<file path="config.mk">
export PLATFORM = asap7
export DESIGN_NAME = psw_debouncer
export DESIGN_NICKNAME = d
export VERILOG_FILES = /design/src/rtl/psw_debouncer.sv
export SDC_FILE = /design/constraint.sdc
export NUM_CORES = 1
export LEC_CHECK = 0
export ABC_AREA = 0
export BUFFER_PORTS_ARGS = -buffer_cell BUFx2_ASAP7_75t_R
export CORE_MARGIN = 1
export CORE_UTILIZATION = 65
export CORNER = WC
export CTS_CLUSTER_DIAMETER = 10
export DETAILED_ROUTE_END_ITERATION = 7
export PLACE_DENSITY = 0.81
export SLEW_MARGIN = 20
export SYNTH_ARGS = -nofsm -noshare
export SYNTH_HDL_FRONTEND = slang
export SYNTH_SLANG_ARGS = --single-unit
</file>
<file path="constraint.sdc">
# times in ps, capacitances in fF
create_clock -name CK_i -period 1830 [get_ports CK_i]
set_input_delay 549 -clock CK_i [delete_from_list [all_inputs] [get_ports CK_i]]
set_output_delay 549 -clock CK_i [all_outputs]
set_load 2 [all_outputs]
</file>
<file path="src/rtl/psw_debouncer.sv">
// rtl/psw_debouncer.sv - push-switch front end: synchroniser, debounce FSM, press/release/long strobes
// and the shared 1us enable tick.
module psw_debouncer #(
  parameter int C_F_CK    = 135_000_000,
  parameter int C_DBG_ACC = 0,
  parameter int C_DEB_US  = 10_000,
  parameter int C_LONG_US = 1_000_000
) (
  input  logic CK_i,
  input  logic RST_i,
  input  logic XPSW_i,
  output logic US_EE_o,
  output logic XPSW_o,
  output logic PRESS_o,
  output logic RELEASE_o,
  output logic LONG_o,
  output logic HOLD_o
);

  localparam int C_N  = (C_DBG_ACC != 0) ? 4 : C_F_CK / 1_000_000;
  localparam int C_PW = (C_N > 1) ? $clog2(C_N) : 1;
  localparam int C_DW = $clog2(C_DEB_US) + 1;
  localparam int C_LW = $clog2(C_LONG_US) + 1;

  localparam logic [C_PW-1:0] C_PRE_LAST = C_PW'(C_N - 1);
  localparam logic [C_DW-1:0] C_DEB_END  = C_DW'(C_DEB_US);
  localparam logic [C_LW-1:0] C_LNG_END  = C_LW'(C_LONG_US);

  typedef enum logic [1:0] {
    ST_REL     = 2'd0,
    ST_PRS_CHK = 2'd1,
    ST_PRS     = 2'd2,
    ST_REL_CHK = 2'd3
  } state_t;

  logic [1:0]      sync_q, sync_d;
  logic [C_PW-1:0] pre_q, pre_d;
  logic            tick_q, tick_d;
  state_t          state_q, state_d;
  logic [C_DW-1:0] deb_q, deb_d, deb_inc;
  logic [C_LW-1:0] lng_q, lng_d, lng_inc;
  logic            xpsw_q, xpsw_d;
  logic            press_q, press_d;
  logic            release_q, release_d;
  logic            long_q, long_d;
  logic            hold_q, hold_d;
  logic            s;

  assign s = sync_q[1];

  always_comb begin
    sync_d = {sync_q[0], XPSW_i};
    pre_d  = (pre_q == C_PRE_LAST) ? '0 : pre_q + 1'b1;
    tick_d = (pre_d == C_PRE_LAST);
  end

  // A level change on s always wins over a tick arriving in the same cycle.
  always_comb begin
    state_d   = state_q;
    deb_d     = deb_q;
    lng_d     = lng_q;
    xpsw_d    = xpsw_q;
    hold_d    = hold_q;
    press_d   = 1'b0;
    release_d = 1'b0;
    long_d    = 1'b0;
    deb_inc   = deb_q + 1'b1;
    lng_inc   = lng_q + 1'b1;
    case (state_q)
      ST_REL: begin
        if (!s) begin
          state_d = ST_PRS_CHK;
          deb_d   = '0;
        end
      end
      ST_PRS_CHK: begin
        if (s) begin
          state_d = ST_REL;
          deb_d   = '0;
        end else if (tick_q) begin
          if (deb_inc == C_DEB_END) begin
            state_d = ST_PRS;
            deb_d   = '0;
            lng_d   = '0;
            xpsw_d  = 1'b0;
            press_d = 1'b1;
          end else begin
            deb_d = deb_inc;
          end
        end
      end
      ST_PRS: begin
        if (s) begin
          state_d = ST_REL_CHK;
          deb_d   = '0;
        end else if (tick_q && (lng_q != C_LNG_END)) begin
          lng_d = lng_inc;
          if (lng_inc == C_LNG_END) begin
            long_d = 1'b1;
            hold_d = 1'b1;
          end
        end
      end
      ST_REL_CHK: begin
        if (!s) begin
          state_d = ST_PRS;
          deb_d   = '0;
        end else if (tick_q) begin
          if (deb_inc == C_DEB_END) begin
            state_d   = ST_REL;
            deb_d     = '0;
            xpsw_d    = 1'b1;
            release_d = 1'b1;
            hold_d    = 1'b0;
          end else begin
            deb_d = deb_inc;
          end
        end
      end
      default: begin
        state_d = ST_REL;
        deb_d   = '0;
      end
    endcase
  end

  always_ff @(posedge CK_i) begin
    if (RST_i) begin
      sync_q    <= 2'b11;
      pre_q     <= '0;
      tick_q    <= 1'b0;
      state_q   <= ST_REL;
      deb_q     <= '0;
      lng_q     <= '0;
      xpsw_q    <= 1'b1;
      press_q   <= 1'b0;
      release_q <= 1'b0;
      long_q    <= 1'b0;
      hold_q    <= 1'b0;
    end else begin
      sync_q    <= sync_d;
      pre_q     <= pre_d;
      tick_q    <= tick_d;
      state_q   <= state_d;
      deb_q     <= deb_d;
      lng_q     <= lng_d;
      xpsw_q    <= xpsw_d;
      press_q   <= press_d;
      release_q <= release_d;
      long_q    <= long_d;
      hold_q    <= hold_d;
    end
  end

  assign US_EE_o   = tick_q;
  assign XPSW_o    = xpsw_q;
  assign PRESS_o   = press_q;
  assign RELEASE_o = release_q;
  assign LONG_o    = long_q;
  assign HOLD_o    = hold_q;

endmodule

</file>
<file path="asap7_excerpts/config.mk">
# From asap7/config.mk (excerpt)
# A value set with ?= is a default, which the design's own settings replace.
export DONT_USE_CELLS          = *x1p*_ASAP7* *xp*_ASAP7*
export DONT_USE_CELLS          += SDF* ICG*
export PLACE_DENSITY ?= 0.60
export MIN_ROUTING_LAYER       ?= M2
export MIN_CLK_ROUTING_LAYER   ?= M4
export MAX_ROUTING_LAYER       ?= M7
</file>
<file path="asap7_excerpts/tech.lef">
# From asap7/lef/asap7_tech_1x_201209.lef (excerpt)
LAYER M2
  TYPE ROUTING ;
  DIRECTION HORIZONTAL ;
  WIDTH 0.018 ;
  PITCH 0.045 0.036 ;
END M2
LAYER M3
  TYPE ROUTING ;
  DIRECTION VERTICAL ;
  PITCH 0.036 ;
  WIDTH 0.018 ;
END M3
LAYER M4
  TYPE ROUTING ;
  DIRECTION HORIZONTAL ;
  PITCH 0.048 ;
  WIDTH 0.024 ;
END M4
LAYER M5
  TYPE ROUTING ;
  DIRECTION VERTICAL ;
  PITCH 0.048 ;
  WIDTH 0.024 ;
END M5
LAYER M6
  TYPE ROUTING ;
  DIRECTION HORIZONTAL ;
  PITCH 0.064 ;
  WIDTH 0.032 ;
END M6
LAYER M7
  TYPE ROUTING ;
  DIRECTION VERTICAL ;
  PITCH 0.064 ;
  WIDTH 0.032 ;
  TYPE ROUTING ;
  DIRECTION VERTICAL ;
END M7
# From asap7/lef/asap7sc7p5t_28_R_1x_220121a.lef (excerpt)
SITE asap7sc7p5t
  CLASS CORE ;
  SIZE 0.054 BY 0.270 ;
END asap7sc7p5t
</file>
<file path="asap7_excerpts/setRC.tcl">
# From asap7/setRC.tcl (excerpt)
# kohm/um and fF/um, for estimates until the routed wires are extracted.
set_layer_rc -layer M2 -resistance 4.62311E-02 -capacitance 1.84542E-01
set_layer_rc -layer M3 -resistance 3.63251E-02 -capacitance 1.53955E-01
set_layer_rc -layer M4 -resistance 2.03083E-02 -capacitance 1.89434E-01
set_layer_rc -layer M5 -resistance 1.93005E-02 -capacitance 1.71593E-01
set_layer_rc -layer M6 -resistance 1.18619E-02 -capacitance 1.76146E-01
set_layer_rc -layer M7 -resistance 1.25311E-02 -capacitance 1.47030E-01
set_wire_rc -signal -resistance 3.23151E-02 -capacitance 1.73323E-01
set_wire_rc -clock -resistance 5.13971E-02 -capacitance 1.44549E-01
</file>
<file path="asap7_excerpts/cells.lib">
/* An excerpt, not the whole library; the values are those that the flow read. Cells: for some kinds
   of gate, the type with the most instances after synthesis (run 1). Some cells of the worst setup
   path after synthesis (run 1) are included. Some of that path's arcs have their delay table, with
   only the index points near the path's slews and loads. Of an arc's conditions, only those that
   set its delay on the path are kept. Further tables are examples, with their first few index
   points only. Units and nominal conditions, the same in each file, are given once. Everything else
   is left out. */
/* asap7/lib/NLDM/asap7sc7p5t_INVBUF_RVT_SS_nldm_220122.lib.gz */
library (asap7sc7p5t_INVBUF_RVT_SS_nldm_211120) {
  delay_model : table_lookup;
  capacitive_load_unit (1,ff);
  leakage_power_unit : "1pW";
  time_unit : "1ps";
  voltage_unit : "1V";
  input_threshold_pct_fall : 50;
  input_threshold_pct_rise : 50;
  nom_temperature : 100;
  nom_voltage : 0.63;
  output_threshold_pct_fall : 50;
  output_threshold_pct_rise : 50;
  slew_lower_threshold_pct_fall : 10;
  slew_lower_threshold_pct_rise : 10;
  slew_upper_threshold_pct_fall : 90;
  slew_upper_threshold_pct_rise : 90;
  operating_conditions (PVT_0P63V_100C) {
    process : 1;
    temperature : 100;
    voltage : 0.63;
  }
  lu_table_template (delay_template_7x7_x1) {
    variable_1 : input_net_transition;
    variable_2 : total_output_net_capacitance;
  }
  cell (BUFx3_ASAP7_75t_R) {
    area : 0.08748;
    pin (Y) {
      direction : output;
      function : "A";
      timing () {
        related_pin : "A";
        timing_sense : positive_unate;
        timing_type : combinational;
        cell_rise (delay_template_7x7_x1) {
          index_1 ("20, 40");
          index_2 ("1.44, 2.88, 5.76");
          values ( \
            "27.1431, 30.8771, 37.5719", \
            "33.8486, 37.6256, 44.2903" \
          );
        }
        cell_fall (delay_template_7x7_x1) {
          index_1 ("5, 10, 20");
          index_2 ("5.76, 11.52");
          values ( \
            "33.8516, 43.8214", \
            "35.4588, 45.4512", \
            "39.1304, 49.1311" \
          );
        }
      }
    }
    pin (A) {
      direction : input;
      capacitance : 0.587707;
    }
  }
  cell (INVx1_ASAP7_75t_R) {
    area : 0.04374;
    leakage_power () {
      value : 707.158;
    }
    pin (Y) {
      direction : output;
      function : "!A";
    }
    pin (A) {
      direction : input;
      capacitance : 0.578766;
    }
  }
}
/* asap7/lib/NLDM/asap7sc7p5t_OA_RVT_SS_nldm_211120.lib.gz */
library (asap7sc7p5t_OA_RVT_SS_nldm_211120) {
  lu_table_template (delay_template_7x7_x1) {
    variable_1 : input_net_transition;
    variable_2 : total_output_net_capacitance;
  }
  cell (OA21x2_ASAP7_75t_R) {
    area : 0.10206;
    pin (Y) {
      direction : output;
      function : "(A1 * B) + (A2 * B)";
      timing () {
        related_pin : "B";
        timing_sense : positive_unate;
        timing_type : combinational;
        when : "(A1 * !A2)";
        cell_rise (delay_template_7x7_x1) {
          index_1 ("10, 20, 40, 80");
          index_2 ("1.44, 2.88");
          values ( \
            "32.7354, 38.5181", \
            "35.238, 41.0318", \
            "40.1875, 45.9779", \
            "48.4416, 54.4008" \
          );
        }
      }
    }
    pin (A1) {
      direction : input;
      capacitance : 0.513005;
    }
    pin (A2) {
      direction : input;
      capacitance : 0.542924;
    }
    pin (B) {
      direction : input;
      capacitance : 0.531608;
    }
  }
}
/* asap7/lib/NLDM/asap7sc7p5t_SEQ_RVT_SS_nldm_220123.lib */
library (asap7sc7p5t_SEQ_RVT_SS_nldm_220123) {
  power_lut_template (passive_power_template_7x1) {
    variable_1 : input_transition_time;
  }
  cell (DFFHQNx1_ASAP7_75t_R) {
    area : 0.2916;
    leakage_power () {
      value : 3148.24;
    }
    pin (QN) {
      direction : output;
      function : "IQN";
    }
    pin (CLK) {
      direction : input;
      capacitance : 0.446638;
      internal_power () {
        when : "(!D * !QN)";
        fall_power (passive_power_template_7x1) {
          index_1 ("5, 10");
          values ( \
            "0.451302, 0.449199" \
          );
        }
      }
    }
    pin (D) {
      direction : input;
      capacitance : 0.524726;
    }
    ff (IQN,IQNN) {
      clocked_on : "CLK";
      next_state : "!D";
    }
  }
}
/* asap7/lib/NLDM/asap7sc7p5t_SIMPLE_RVT_SS_nldm_211120.lib.gz */
library (asap7sc7p5t_SIMPLE_RVT_SS_nldm_211120) {
  lu_table_template (delay_template_7x7_x1) {
    variable_1 : input_net_transition;
    variable_2 : total_output_net_capacitance;
  }
  power_lut_template (power_template_7x7_x1) {
    variable_1 : input_transition_time;
    variable_2 : total_output_net_capacitance;
  }
  cell (NOR2x2_ASAP7_75t_R) {
    area : 0.1458;
    pin (Y) {
      direction : output;
      function : "(!A * !B)";
      timing () {
        related_pin : "A";
        timing_sense : negative_unate;
        timing_type : combinational;
        cell_rise (delay_template_7x7_x1) {
          index_1 ("20, 40");
          index_2 ("2.88, 5.76");
          values ( \
            "22.9273, 32.2233", \
            "27.5243, 37.4009" \
          );
        }
      }
    }
    pin (A) {
      direction : input;
      capacitance : 1.81013;
    }
    pin (B) {
      direction : input;
      capacitance : 1.92722;
    }
  }
  cell (OR3x1_ASAP7_75t_R) {
    area : 0.08748;
    leakage_power () {
      value : 1201.74;
    }
    pin (Y) {
      direction : output;
      function : "(A) + (B) + (C)";
      internal_power () {
        related_pin : "C";
        rise_power (power_template_7x7_x1) {
          index_1 ("5, 10");
          index_2 ("0.72, 1.44, 2.88");
          values ( \
            "0.078748, 0.0815725, 0.0838004", \
            "0.077174, 0.0799994, 0.0823772" \
          );
        }
      }
    }
    pin (A) {
      direction : input;
      capacitance : 0.549179;
    }
    pin (B) {
      direction : input;
      capacitance : 0.510903;
    }
    pin (C) {
      direction : input;
      capacitance : 0.511424;
    }
  }
}
</file>
# The excerpt's cells in the synthesized netlist (run 1)
[synth_cells_by_type] lib_cell="DFFHQNx1" count=54 area_um2=15.746
[synth_cells_by_type] lib_cell="INVx1" count=38 area_um2=1.662
[synth_cells_by_type] lib_cell="OR3x1" count=30 area_um2=2.624
[synth_cells_by_type] lib_cell="OA21x2" count=11 area_um2=1.123
[synth_cells_by_type] lib_cell="BUFx3" count=4 area_um2=0.350
[synth_cells_by_type] lib_cell="NOR2x2" count=1 area_um2=0.146
[synth_cells_by_type] lib_cell="other types (29)" count=247 area_um2=27.119
[synth_cells_by_type] lib_cell="total" count=385 area_um2=48.770

# Slew, load and delay along the worst setup path after synthesis (run 1)
# No wires, ideal clock.
[synth_path_start] path_kind="in2reg" port_arrival_ps=549.0
[synth_arcs] lib_cell="BUFx3" arc="A -> Y" edges="fall -> fall" in_slew_ps=0.0 fanout=10 output_load_fF=9.70 arc_delay_ps=39.0 out_arrival_ps=588.0
[synth_arcs] lib_cell="NOR2x2" arc="A -> Y" edges="fall -> rise" in_slew_ps=39.0 fanout=7 output_load_fF=3.40 arc_delay_ps=29.1 out_arrival_ps=617.1
[synth_arcs] lib_cell="BUFx3" arc="A -> Y" edges="rise -> rise" in_slew_ps=34.4 fanout=10 output_load_fF=4.73 arc_delay_ps=40.0 out_arrival_ps=657.1
[synth_arcs] lib_cell="OA21x2" arc="B -> Y" edges="rise -> rise" in_slew_ps=29.0 fanout=1 output_load_fF=0.52 arc_delay_ps=33.8 out_arrival_ps=690.9
[synth_capture] arrival_time_ps=690.9 t_required_ps=1801.8 slack_ps=1110.9

==> results of run 1 <==
==> synthesized netlist by cell type (all sizes together), types with 2 or more instances <==
library cell	count
OR2	17
INV	38
OA221	2
AND3	17
AND4	8
XNOR2	11
NOR3	8
AO21	12
BUF	22
OR4	14
OAI22	2
AND2	28
NOR2	19
AOI21	9
OA211	12
DFFHQN	54
OR5	9
NAND2	20
OAI21	9
OR3	30
AND5	9
OA31	3
OA21	11
XOR2	13
OA22	2
==> cell type report <==
| cell class | instances | share of cell area [%] |
|---|---|---|
| Clock buffer | 6 | 0.959 |
| Clock inverter | 2 | 0.785 |
| Inverter | 38 | 3.31 |
| Multi-Input combinational cell | 271 | 58.8 |
| Sequential cell | 54 | 31.4 |
| Tap cell | 62 | 3.60 |
| Timing Repair Buffer | 8 | 1.16 |
==> where the power goes <==
group          leakage (nW)  internal [mW]  switching (mW)
registers               138         0.0276        0.000271
logic                   495       0.000655        0.000940
clock network          9.55        0.00359         0.00896
total                   643         0.0318          0.0102
==> how the worst max path moves through the flow <==
| stage | startpoint | end | slack (ps) |
|---|---|---|---|
| floorplan | RST_i | lng_q[13] | 1111 |
| global placement | RST_i | deb_q[2] | 980 |
| detailed placement | RST_i | deb_q[2] | 973 |
| CTS | US_EE_o | US_EE_o | 969 |
| global route | US_EE_o | US_EE_o | 959 |
| finish | US_EE_o | US_EE_o | 975 |
==> state kept, by name (all words and copies together), names as in the netlist <==
signal / cells
LONG_o: 1
lng_q: 21
HOLD_o: 1
US_EE_o: 1
RELEASE_o: 1
deb_q: 15
state_q: 2
PRESS_o: 1
sync_q: 2
pre_q: 8
XPSW_o: 1
==> cell usage in the layout (no fill, tap or decap), types with 3 or more instances in the layout <==
cell / synthesis / final
AND2x2: 28 / 28
AND3x1: 17 / 17
AND4x1: 8 / 8
AND5x1: 8 / 8
AO21x1: 12 / 12
AOI21x1: 9 / 9
BUFx2: 15 / 13
DFFHQNx1: 54 / 54
INVx1: 38 / 38
NAND2x1: 20 / 20
NOR2x1: 18 / 18
NOR3x1: 8 / 8
OA211x2: 12 / 12
OA21x2: 11 / 11
OA31x2: 3 / 3
OAI21x1: 9 / 9
OR2x2: 17 / 17
OR3x1: 30 / 30
OR4x1: 14 / 14
OR5x1: 9 / 9
XNOR2x2: 11 / 11
XOR2x2: 13 / 13
==> logic make-up after synthesis <==
kind of cell / after synthesis / share of synthesized area, %
AO/OA/AOI/OAI: 67 / 16.7
buffers and inverters: 60 / 7.26
XOR/XNOR: 24 / 7.89
AND/OR/NAND/NOR: 180 / 35.8
flip-flops: 54 / 32.3
==> routing by layer <==
layer,track usage [%],wire (um),vias to the layer above
M2,22.5,338,1766
M4,2.09,66,9
M6,0,0,0
M1,-,-,1332
M7,0,0,-
M5,1.50,7,0
M3,17.7,385,137
==> worst reg2reg max path, stage delays in order (launching register included) <==
cell and delay (ps):
DFFHQNx1 135, OR5x1 118, OR4x1 85, XOR2x2 61
AND5x2 73, AND4x1 101, NOR2x2 72, OA211x2 81
==> run summary, run 1 <==
Cells fill 69.8% of the core in the end. For the number of clock sinks, the log shows 54. The congestion estimate from routability-driven global placement came to 0.593. The worst setup path is launched from a flop.

The area share of the leading cell type in the synthesized netlist is 32.3%, and the die width is 10.7 um. The number of library cell types mapped by synthesis was 35; the clock edge transition at the registers on the reported setup and hold paths was 81 ps. At the placement stage, the worst setup path has a slack of 973 ps. The largest net degree at the start of global routing came out at 18. The run gives 0 as the post-CTS repair timing setup buffer count. The tools report the area of the multi-input gates as 29.5 um2. Port buffering added 8 buffers. Total power density per cell area: 850 nW/um2. The largest fanout on the critical path was 9.

The setup check on the worst reg-to-reg path leaves a slack of 1104 ps. For this block, the routed nets add up to 798 um of wire. The count of boundary I/O pins came out at 9. The tool flagged a number of max-cap violations equal to 0. The logs give 15.7 um2 for the total area of sequential cells and 975 ps for the final worst-path setup slack.

The worst-case clock buffer depth was 2. The critical hold path startpoint was sync_q[0]. Detailed routing inserted a total of 3244 vias. For the pin with the worst max-slew slack, the measured transition is 185 ps. In this run the cell area of the synthesized design comes to 48.8 um2. Synthesis inferred 54 register bits. Dividing the detail-routed via count by the number of cells gives 7.36. The flow ran to the end, and the final reports show no timing, DRC or antenna violations.

TritonCTS created 5 clock buffers. After layout, the minimum clock period comes to 855 ps. The largest incremental delay on the critical path came out at 136 ps. The height of the die is 10.7 um, and the overall global routing resource usage is 9.03%. Yosys attributes the largest share of cell area to DFFHQNx1 32%, OR3x1 5.4%, AND2x2 5.0%, XOR2x2 4.3%, XNOR2x2 3.6%.

At the later pin of the worst-skew pair, clock insertion delay measures 91 ps. The logs give 2978 for the via count of the first global-routing pass and 49.3 um2 for the cell area reported after detailed placement. The hold-critical path endpoint is sync_q[1]. The pre-antenna-repair detailed-routing pass consisted of 3 iterations. IR analysis of the VDD net gives a maximum drop of 389 uV. The tools report the clock tree root driver cell as BUFx2. After detailed routing, the average wire length per cell comes to 1.81 um. The floorplan has 31 rows.

In the synthesized netlist the dominant register cell turns out to be DFFHQNx1. Dividing the final minimum period by the clock period gives 46.7%. Setup repair after global routing left no endpoint under its margin. The tools report the launching point of the worst reg2reg path as deb_q[6]. The synthesized netlist net count came out at 388. The path class of the tightest hold or removal check is flop to flop. The number of levels the H-tree was split into was 2; the die area was 114 um2. The kind of cell with the highest combined delay along the critical path is flip-flops.

The tools report the final worst hold slack as 68.1 ps. The worst setup skew after layout came out at 12.0 ps. The type of element capturing the critical path is an output port. The tools report the count of mapped cells out of synthesis as 385. Once detailed placement completed, the half-perimeter wirelength came to 607 um.

Setup violations remaining at the end of the flow were counted as 0. The critical path contains buffers and inverters numbering 2 combined. The tools report the number of fill cells as 393. The number of antenna-violating nets in the routed design was 0; the average cell area after synthesis was 0.127 um2.

The worst hold path depth works out to 1. The total leakage power is 643 nW. Once placement completed, the tool counted placed cells totaling 433. Summing the sequential cell areas from Yosys gives 32.3% of the chip area. The number of hold-slack violations in the final timing report came out at 0. On the critical path, the stage with the largest delay is an instance of DFFHQNx1.

The worst register-to-register path ends at lng_q[11]. The count of synthesis-stage warnings from yosys is 1. For the data arrival at the endpoint of the critical path, the log shows 306 ps. The run gives 1.17 GHz as the maximum clock frequency.

The critical path depth in cells is 2, and the iteration-0 DRC count of the detailed router is 68. The critical path goes through INVx1 -> BUFx2. For the total global routing overflow, the log shows 0.

The first global-routing pass estimated 1340 um of wire. The run gives 42.1% as the worst relative slew slack. The number of hold buffers added after CTS was 0. The initial utilization of the core area, before any placement, comes to 67.9%.

The run gives 42.6 uW as the total power. Once layout is complete, the cells apart from fillers number 441. The cell taking the most area after synthesis is DFFHQNx1. In the final layout, the share of cells above drive strength 1 is 31.1%. For the worst flop-to-flop path, the logic depth is 7. For this run, asynchronously set or reset flops after synthesis account for 0%. In the final design database the tool counted 381 nets. By startpoint and endpoint, the worst setup path is classified as flop to output port. Once layout is done, the placed cells without fillers occupy 50.2 um2. Number of diodes: 0.

The max-slew violation total from the final report was 0; the core outline area was 71.9 um2. In this run, post-CTS repair resized a total of 0 instances. For this run, design rule violations remaining after detail routing come to 0. Data on the critical path is required at its endpoint by 1281 ps.

TritonCTS built the clock tree. For the final routed database, the setup TNS stands at 0 ps. The area growth from synthesis to layout is 2.84%.
No activity file was read; power rests on OpenSTA's default activity.
==> run 2: changes to the inputs <==
--- a/config.mk
+++ b/config.mk
@@ -8,11 +8,11 @@
 export ABC_AREA = 0
 export BUFFER_PORTS_ARGS = -buffer_cell BUFx2_ASAP7_75t_R
 export CORE_MARGIN = 1
-export CORE_UTILIZATION = 65
+export CORE_UTILIZATION = 62
 export CORNER = WC
 export CTS_CLUSTER_DIAMETER = 10
 export DETAILED_ROUTE_END_ITERATION = 7
-export PLACE_DENSITY = 0.81
+export PLACE_DENSITY = 0.77
 export SLEW_MARGIN = 20
 export SYNTH_ARGS = -nofsm -noshare
 export SYNTH_HDL_FRONTEND = slang
==> constraint.sdc (replaced) <==
# times in ps, capacitances in fF
create_clock -name CK_i -period 890 [get_ports CK_i]
set_input_delay 267 -clock CK_i [delete_from_list [all_inputs] [get_ports CK_i]]
set_output_delay 267 -clock CK_i [all_outputs]
set_load 2 [all_outputs]
==> run 2 against run 1 <==
Effect of this change: first-iteration DRC count up 46%; total power grew 100%; cell count rose by 0.45%.
==> run summary, run 2 (synthesis gave the netlist of run 1 again) <==
The number of buffers created by CTS was 5 (unchanged); the M2 routed wirelength after detailed routing was 338 um (unchanged). The number of standard-cell rows in the floorplan came out at 32 (+3.2%). In the final layout, the registers with the most flip-flops are lng_q (21), deb_q (15), pre_q (8). The run gives 66.4 uW (+110%) as the cell internal power dissipation. Ranked by flip-flop count, first place goes to lng_q. The largest incremental delay on the critical path was 131 ps (-6 ps). The number of search-and-repair iterations in the first detailed-routing pass is 4 (+1), and the worst supply voltage drop on vdd is 1020 uV (+160%). The run gives 0.576 (-2.8%) as the final weighted congestion in routability-driven placement. Post-synthesis to final-layout area growth: 2.60%. The die area was 118 um2 (+3.9%); the total leakage power was 644 nW (+0.11%).

The top cell types in the final layout, fill and taps aside, are 54 x DFFHQNx1, 38 x INVx1, 30 x OR3x1, 28 x AND2x2, 20 x NAND2x1. The run gives 0 (unchanged) as the post-CTS repair timing setup buffer count. The final worst hold slack is 67.6 ps (-0.428 ps), and the number of setup violations in the final report is 0 (unchanged). In this run the worst hold path is classified as flop to flop.

Setup repair after global routing left no endpoint under its margin. The logs give 2 (unchanged) for the number of levels the H-tree was split into and 76.0 um2 (+5.8%) for the core outline area. The switching fraction of total power is 23.2% (-0.64 points), and the total detailed-routing wirelength is 791 um (-0.88%). The tools report the via count as 3267 (+0.71%). The detailed placer's ending HPWL is 604 um (-0.41%). The die width works out to 10.9 um (+1.9%). The height of the die is 10.9 um (+1.9%), and the final routed DRC violation total is 0 (unchanged). The flip-flop count of the largest register, all copies and words added was 21 (unchanged); the worst slack at placement was 194 ps (-780 ps). The slew at the pin closest to its max-slew limit was 194 ps (+8.18 ps). The summed negative setup slack over all endpoints came out at 0 ps (unchanged).

The count of boundary I/O pins is 9 (unchanged). The iteration-0 DRC count of the detailed router was 99 (+46%). The source-to-sink clock delay at the later pin of the worst-skew pair came out at 88 ps (-4 ps). The most common library cell in the layout ignoring fill and taps was DFFHQNx1.

The sort of element at the start of the critical path is a flop. The worst setup skew after layout came out at 11.2 ps (-0.845 ps). The clock edge transition at the registers on the reported setup and hold paths came out at 73 ps (-8 ps). Area of the multi-input gates: 29.5 um2 (unchanged). The wire length per cell after detailed routing is 1.79 um (-1.3%), and the worst-case clock buffer depth is 2 (unchanged). The setup path with the least slack is of type flop to flop.

For the relative contribution of sequential cells to total power, the log shows 65.6% (about the same). The largest fanout on the critical path was 16 (+7); the number of fill cells was 428 (+8.9%). The effective utilization at floorplan is 64.1% (-3.7 points). The switching power is 20.3 uW (+99%), and the M3 wire length is 380 um (-1.3%). The number of diodes is 0 (unchanged). The combinational cell fraction of total power was 4.4% (-0.5 points).

The run gives 8.23% (-0.80 points) as the overall global routing resource usage. For the total global routing overflow, the log shows 0 (unchanged). The cts-stage hold buffer count is 0 (unchanged). For the final worst-path setup slack, the log shows 177 ps (-798 ps).

The data arrival at the endpoint of the critical path came out at 804 ps (+497 ps). The global-route wire length before repair is 1320 um (-1.9%), and the final critical-path required period is 713 ps. The required time of the critical path was 980 ps (-301 ps). The max-cap check violation count came out at 0 (unchanged).

The port buffer count works out to 8 (unchanged). Power share of the clock group: 30.0% (+0.5 points). The run gives 54 (unchanged) as the number of clock sinks. The run gives 39.5% (-2.6 points) as the worst relative slew slack. The logs give 0 (unchanged) for the number of hold-slack violations in the final timing report and 65 um (-1.5%) for the routed length on M4. The total area of sequential cells was 15.7 um2 (unchanged). The clock tree root driver cell was BUFx2. The tools report the number of antenna-violating nets in the routed design as 0 (unchanged).

The worst setup path is captured at a flop. Critical path's slowest cell: DFFHQNx1. The tools report the post-CTS resize count as 0 (unchanged). The share of cells above drive strength 1 was 31.1% (unchanged); the maximum clock frequency was 1.40 GHz. Routed via count divided by cell count: 7.37 (+0.25%). The tools report the largest net degree at the start of global routing as 17 (-1).

The via count of the first global-routing pass is 2964 (-0.47%). The total power density per cell area was 1750 nW/um2 (+110%). The signal on the critical path passes through OR5x1 -> OR4x1 -> XOR2x2 -> AND5x2 -> AND4x1 -> NOR2x2 -> OA211x2.

The final layout net count was 381 (unchanged). The portion of the clock cycle consumed by the worst path in the final layout was 80.1%. TritonCTS built the clock tree. The max-slew violation total from the final report is 0 (unchanged). The run finished with clean final reports.
==> run 2: changes by cell type in the layout (fill, tap and decap cells not counted), sizes merged <==
cell     delta
BUF         +1
CKINVDC     -1
==> run 2: metal layers <==
metal | share of wire (%) | GRT usage (%)
M3 | 48 | 16.2
M5 | 0.88 | 1.04
M2 | 43 | 20.8
M7 | 0 | 0
M4 | 8.2 | 1.71
M6 | 0 | 0
==> run 2: power groups by stage <==
stage | combinational, mW | sequential, mW | clock (mW)
after floorplan | 0.00368 | 0.0594 | 0
after global placement | 0.00381 | 0.0597 | 0
after detailed placement | 0.00383 | 0.0597 | 0
after CTS | 0.00385 | 0.0574 | 0.0267
after global routing | 0.00400 | 0.0574 | 0.0280
final | 0.00382 | 0.0573 | 0.0262
==> run 2: worst max-delay path, delay by kind of cell, from the launching register on <==
kind / cells / cell delay [ps]
simple gates: 5 / 440
flops: 1 / 131
compound gates: 1 / 81
xor+xnor: 1 / 60
==> run 2: path summary, 6_finish.rpt <==
path	from	endpoint	slack (ps)	cells after the start
max	deb_q[6]	lng_q[11]	177	7
min	sync_q[0]	sync_q[1]	68	1
max reg2reg	deb_q[6]	lng_q[11]	177	7
min reg2reg	sync_q[0]	sync_q[1]	68	1
==> run 2: final cells by class <==
type | instances | area share (%)
Tap cell | 64 | 3.73
Inverter | 38 | 3.32
Clock inverter | 1 | 0.204
Timing Repair Buffer | 8 | 1.17
Clock buffer | 7 | 1.19
Sequential cell | 54 | 31.5
Multi-Input combinational cell | 271 | 58.9
==> run 2: through the flow <==
| stage | utilization, % | cell area, um2 | instances | power, mW |
|---|---|---|---|---|
| final | 65.8 | 50.0 | 443 | 0.0874 |
| after global routing | 65.8 | 50.0 | 443 | 0.0894 |
| after CTS | 65.8 | 50.0 | 443 | 0.0879 |
| after detailed placement | 64.9 | 49.3 | 435 | 0.0635 |
| after global placement | 64.9 | 49.3 | 435 | 0.0635 |
| after floorplan | - | 48.8 | 385 | 0.0631 |
